<file path="src/rtl/frame_pkg.sv">
// Shared constants and state encoding for the frame transmitter and its receive-side checker.
package frame_pkg;

  localparam int WORD_W   = 32;
  localparam int PRE_W    = 8;
  localparam int GAP_BITS = 2;
  localparam int CNT_W    = 6;

  localparam logic [PRE_W-1:0] PREAMBLE = 8'hA5;

  typedef enum logic [2:0] {
    IDLE = 3'd0,
    PRE  = 3'd1,
    DATA = 3'd2,
    PAR  = 3'd3,
    GAP  = 3'd4
  } state_t;

endpackage

</file>
<file path="src/rtl/frame_tx.sv">
// Serial frame transmitter: preamble 8'hA5, 32-bit payload MSB first, optional parity, 2 gap bits.
// Parity bit is included when FRAME_PARITY_EN is defined.
module frame_tx
  import frame_pkg::*;
(
  input  logic              clk,
  input  logic              rst_n,
  input  logic              bit_en,
  input  logic              in_valid,
  input  logic [WORD_W-1:0] data_in,
  output logic              in_ready,
  output logic              data_out,
  output logic              tx_busy,
  output logic              frame_done
);

  localparam int SH_W = PRE_W + WORD_W - 1;
  localparam logic [CNT_W-1:0] PRE_LAST  = CNT_W'(PRE_W - 1);
  localparam logic [CNT_W-1:0] DATA_LAST = CNT_W'(WORD_W - 1);
  localparam logic [CNT_W-1:0] GAP_LAST  = CNT_W'(GAP_BITS - 1);

  state_t            state;
  logic [CNT_W-1:0]  cnt;
  // Holds the bits still to be sent after the one on data_out; next bit is always the MSB.
  logic [SH_W-1:0]   shreg;
`ifdef FRAME_PARITY_EN
  logic              par_bit;
`endif

  // Handshake: a word is taken on a rising edge with in_valid=1 and in_ready=1 (IDLE only).
  assign in_ready = (state == IDLE);
  assign tx_busy  = (state != IDLE);

  always_ff @(posedge clk) begin
    if (!rst_n) begin
      state      <= IDLE;
      cnt        <= '0;
      shreg      <= '0;
      data_out   <= 1'b0;
      frame_done <= 1'b0;
`ifdef FRAME_PARITY_EN
      par_bit    <= 1'b0;
`endif
    end else begin
      frame_done <= 1'b0;
      case (state)
        IDLE: begin
          if (in_valid) begin
            shreg    <= {PREAMBLE[PRE_W-2:0], data_in};
            data_out <= PREAMBLE[PRE_W-1];
            cnt      <= '0;
            state    <= PRE;
`ifdef FRAME_PARITY_EN
            par_bit  <= ^data_in;
`endif
          end
        end
        PRE: begin
          if (bit_en) begin
            data_out <= shreg[SH_W-1];
            shreg    <= shreg << 1;
            if (cnt == PRE_LAST) begin
              cnt   <= '0;
              state <= DATA;
            end else begin
              cnt <= cnt + 1'b1;
            end
          end
        end
        DATA: begin
          if (bit_en) begin
            if (cnt == DATA_LAST) begin
              cnt <= '0;
`ifdef FRAME_PARITY_EN
              data_out <= par_bit;
              state    <= PAR;
`else
              data_out <= 1'b0;
              state    <= GAP;
`endif
            end else begin
              data_out <= shreg[SH_W-1];
              shreg    <= shreg << 1;
              cnt      <= cnt + 1'b1;
            end
          end
        end
`ifdef FRAME_PARITY_EN
        PAR: begin
          if (bit_en) begin
            data_out <= 1'b0;
            state    <= GAP;
          end
        end
`endif
        GAP: begin
          if (bit_en) begin
            if (cnt == GAP_LAST) begin
              cnt        <= '0;
              state      <= IDLE;
              frame_done <= 1'b1;
            end else begin
              cnt <= cnt + 1'b1;
            end
          end
        end
        default: begin
          state    <= IDLE;
          cnt      <= '0;
          data_out <= 1'b0;
        end
      endcase
    end
  end

endmodule

</file>
<file path="config.mk">
export PLATFORM = ihp-sg13g2
export DESIGN_NAME = frame_tx
export DESIGN_NICKNAME = d
export VERILOG_FILES = /design/src/rtl/frame_pkg.sv /design/src/rtl/frame_tx.sv
export SDC_FILE = /design/constraint.sdc
export NUM_CORES = 1
export LEC_CHECK = 0
export BUFFER_PORTS_ARGS = -buffer_cell sg13g2_buf_4
export CAP_MARGIN = 20
export CORE_ASPECT_RATIO = 1.75
export CORE_MARGIN = 25
export CORE_UTILIZATION = 40
export DETAILED_ROUTE_END_ITERATION = 8
export PLACE_DENSITY = 0.56
export SKIP_CTS_REPAIR_TIMING = 1
export SLEW_MARGIN = 20
export SYNTH_ARGS = -nofsm -noshare
export SYNTH_HDL_FRONTEND = slang
export SYNTH_SLANG_ARGS = --single-unit
export TNS_END_PERCENT = 30
</file>
<file path="constraint.sdc">
create_clock -name clk -period 2.5 [get_ports clk]
set_input_delay 0 -clock clk [delete_from_list [all_inputs] [get_ports clk]]
set_output_delay 0 -clock clk [all_outputs]
set_load 0.005 [all_outputs]
</file>
==> summary.txt <==
Die
  – Die Ht: 202 um
  – Cell Rows: 39
  – Die ar.: 27700 sq um
  – Initial Util: 41.6%
  – Number of tapcells: 0
  – I/O Pins: 40
  – Die width: 137 um
  – Core Area: 12700 sq um

Detailed routing
  – Post-route ant nets: 0
  – Vias per Instance: 5.46
  – Routed len/inst: 22.1 um
  – Total Routed Length: 9250 um
  – Drt drc: 0
  – Via count: 2287
  – Initial DRC count: 131
  – TritonRoute pass-1 iters: 4

Cells and area
  – Share of cells above drive strength 1: 19.3%
  – Finished Core Util: 50.0%
  – Nets: 451
  – Diodes inserted: 0
  – Area Growth Syn to Fin: 20.1%

STA
  – Setup_tns: 0 ns
  – Worst Skew: 0.00299 ns
  – Worst-Margin Slew: 0.338 ns
  – Final worst-path cycle share: 69.4%
  – Final setup fails: 0
  – Peak Freq: 577 MHz
  – Max-fanout violation count: 0
  – Slew HR: 86.5%
  – RSZ-0062 raised after global routing: false
  – Min Tclk post-route: 1.73 ns
  – Final Max Tran Viols: 0
  – Final Hold Viols: 0

CTS
  – Root buf cell: buf_8
  – Clock Latency Late Sink: 0.18 ns
  – H-tree levels: 3
  – CTS max path bufs: 2
  – Sink Count: 50
  – Reg clk slew, reported paths: 0.03 ns
  – CTS Buf Count: 9
  – CTS tree: built

Critical path
  – WP data required: 2.56 ns
  – Startpoint types: flip-flop
  – CP arrival: 1.79 ns
  – Crit path max fanout: 8
  – Critical path type: flip-flop to flip-flop
  – Most used cell, CP: buf_1
  – Worst path max stage delay: 0.25 ns
  – Crit path cell chain: nand3_1, or3_1, a22oi_1, buf_1, buf_1, o21ai_1, a21oi_2
  – CP max stage cell: nand3_1
  – CP Capture Type: flip-flop

Power and ir drop
  – Pleak: 428 nW
  – NetSw: 337 uW
  – Comb power frac: 11.5%
  – Switching Fraction: 18.1%
  – Internal Pwr Total: 1.53 mW
  – Reg power frac: 62.8%
  – Clock power frac: 25.7%
  – VDD IR max: 2.12 mV
  – Pwr/cell area: 293 nW/um^2

GRT
  – Initial antenna violation count: 0
  – Global route overflow: 0
  – Number of global-route vias before repair: 2340
  – Largest net degree at the start of global routing: 9
  – First-pass GRT wire length: 14700 um
  – Gr usage total: 4.69%

Synth
  – Post-synth top area cell: dfrbpq_1
  – Cell Area, Synth: 5300 sq um
  – Register area share after synthesis: 46.2%
  – Syn. warnings: 1
  – Synth top area share: 46.2%
  – Seq cells post-synth: 50
  – Yosys cell types: 30
  – Area contributors post-synth: dfrbpq_1 46%, mux2_1 11%, o21ai_1 8.2%
  – Mapped Cells: 308
  – Syn Area/Cell: 17.2 sq um

Place
  – HPWL Detailed: 7360 um
  – IO buf count: 39
  – RD Place Congestion: 0.480

Hold path
  – Min-delay worst type: input port to flip-flop

Status
  – Status: completed

Flow run
  – Max_cap viols: 0
==> final cells by class <==
| type | instances | area (sq um) |
|---|---|---|
| fillers | 772 | 6370 |
| flip-flops and latches | 50 | 2450 |
| multi-input cells | 195 | 2290 |
| repair buffers | 69 | 802 |
| tie cells | 50 | 363 |
| inverters | 40 | 218 |
| clock buffers | 9 | 212 |
| clock inverters | 6 | 32.7 |
==> metrics by stage <==
stage | worst slack (ns) | hold WS, ns | total power, mW | std cells | area (sq um)
4_1_cts | 0.754 | -0.00179 | 1.88 | 417 | 6330
3_5_place_dp | 0.765 | 0.193 | 1.40 | 402 | 6090
6_report | 0.766 | 0.0347 | 1.87 | 419 | 6360
3_3_place_gp | 0.825 | 0.193 | 1.39 | 402 | 6090
2_1_floorplan | 1.36 | 0.114 | 1.34 | 357 | 5660
5_1_grt | 0.587 | 0.0288 | 1.94 | 419 | 6360
==> flip-flops by register name (all words and copies together), names as in the netlist <==
register / cells
shreg: 39
cnt: 6
frame_done: 1
state: 3
data_out: 1
==> cells in the mapped netlist <==
| library cell | count |
|---|---|
| o21ai_1 | 48 |
| nand2_1 | 12 |
| nand2b_1 | 4 |
| dfrbpq_1 | 50 |
| a21oi_1 | 10 |
| nor2b_1 | 3 |
| and3_1 | 2 |
| xor2_1 | 4 |
| tiehi | 1 |
| buf_1 | 3 |
| inv_1 | 40 |
| nor3_1 | 6 |
| a221oi_1 | 2 |
| nand4_1 | 8 |
| nand3_1 | 8 |
| and4_1 | 1 |
| or4_1 | 1 |
| buf_4 | 5 |
| nor4_1 | 1 |
| buf_2 | 6 |
| a21oi_2 | 29 |
| a22oi_1 | 3 |
| nand2_2 | 2 |
| nor4_2 | 1 |
| xnor2_1 | 1 |
| nor2_1 | 13 |
| mux2_1 | 33 |
| or3_1 | 2 |
| or3_2 | 1 |
| buf_8 | 8 |
==> critical path: cells and delay by family, from the launching register on <==
kind,cells,cell delay [ns]
DFF,1,0.23
buffers and inverters,2,0.48
and+or+nand+nor,2,0.47
AOI/OAI and AO/OA,3,0.43
==> metal layers <==
metal   wire length [um]  share of wire (%)  GRT usage [%]
Metal5                 0                  0              0
Metal4               157                1.7              0
Metal3              3750                 41           6.71
Metal2              5350                 58           12.7
==> worst paths after layout <==
path	from	to	slack [ns]	cells after the start
worst max-delay path	cnt[0]	shreg[28]	0.77	7
worst min-delay path	in_valid	shreg[0]	0.03	3
worst max register to register	cnt[0]	shreg[28]	0.77	7
worst min register to register	shreg[36]	shreg[36]	0.29	2
==> kinds of logic (layout without fill, tap and decap cells) <==
group	Yosys count	in the layout	synth area share (%)
AO/OA/AOI/OAI	92	92	19.0
XOR/XNOR	5	5	1.37
buffers and inverters	62	124	10.5
flip-flops	50	50	46.2
multiplexers	33	33	11.3
other	1	50	0.137
AND/OR/NAND/NOR	65	65	11.5
==> power by group through the flow <==
stage	Clock [mW]	Combinational (mW)	Sequential, mW
finish	0.480	0.215	1.17
floorplan	0	0.170	1.17
global placement	0	0.213	1.18
CTS	0.496	0.215	1.17
detailed placement	0	0.214	1.18
global route	0.523	0.240	1.17
==> placed cells by master, fill, tap and decap left out, types with 10 or more instances in the layout <==
cell type / instances
o21ai_1: 48
tiehi: 50
a21oi_2: 29
mux2_1: 33
dfrbpq_1: 50
nor2_1: 13
buf_4: 39
inv_1: 46
nand2_1: 12
a21oi_1: 10
buf_1: 28
No activity file was read; power rests on OpenSTA's default activity.
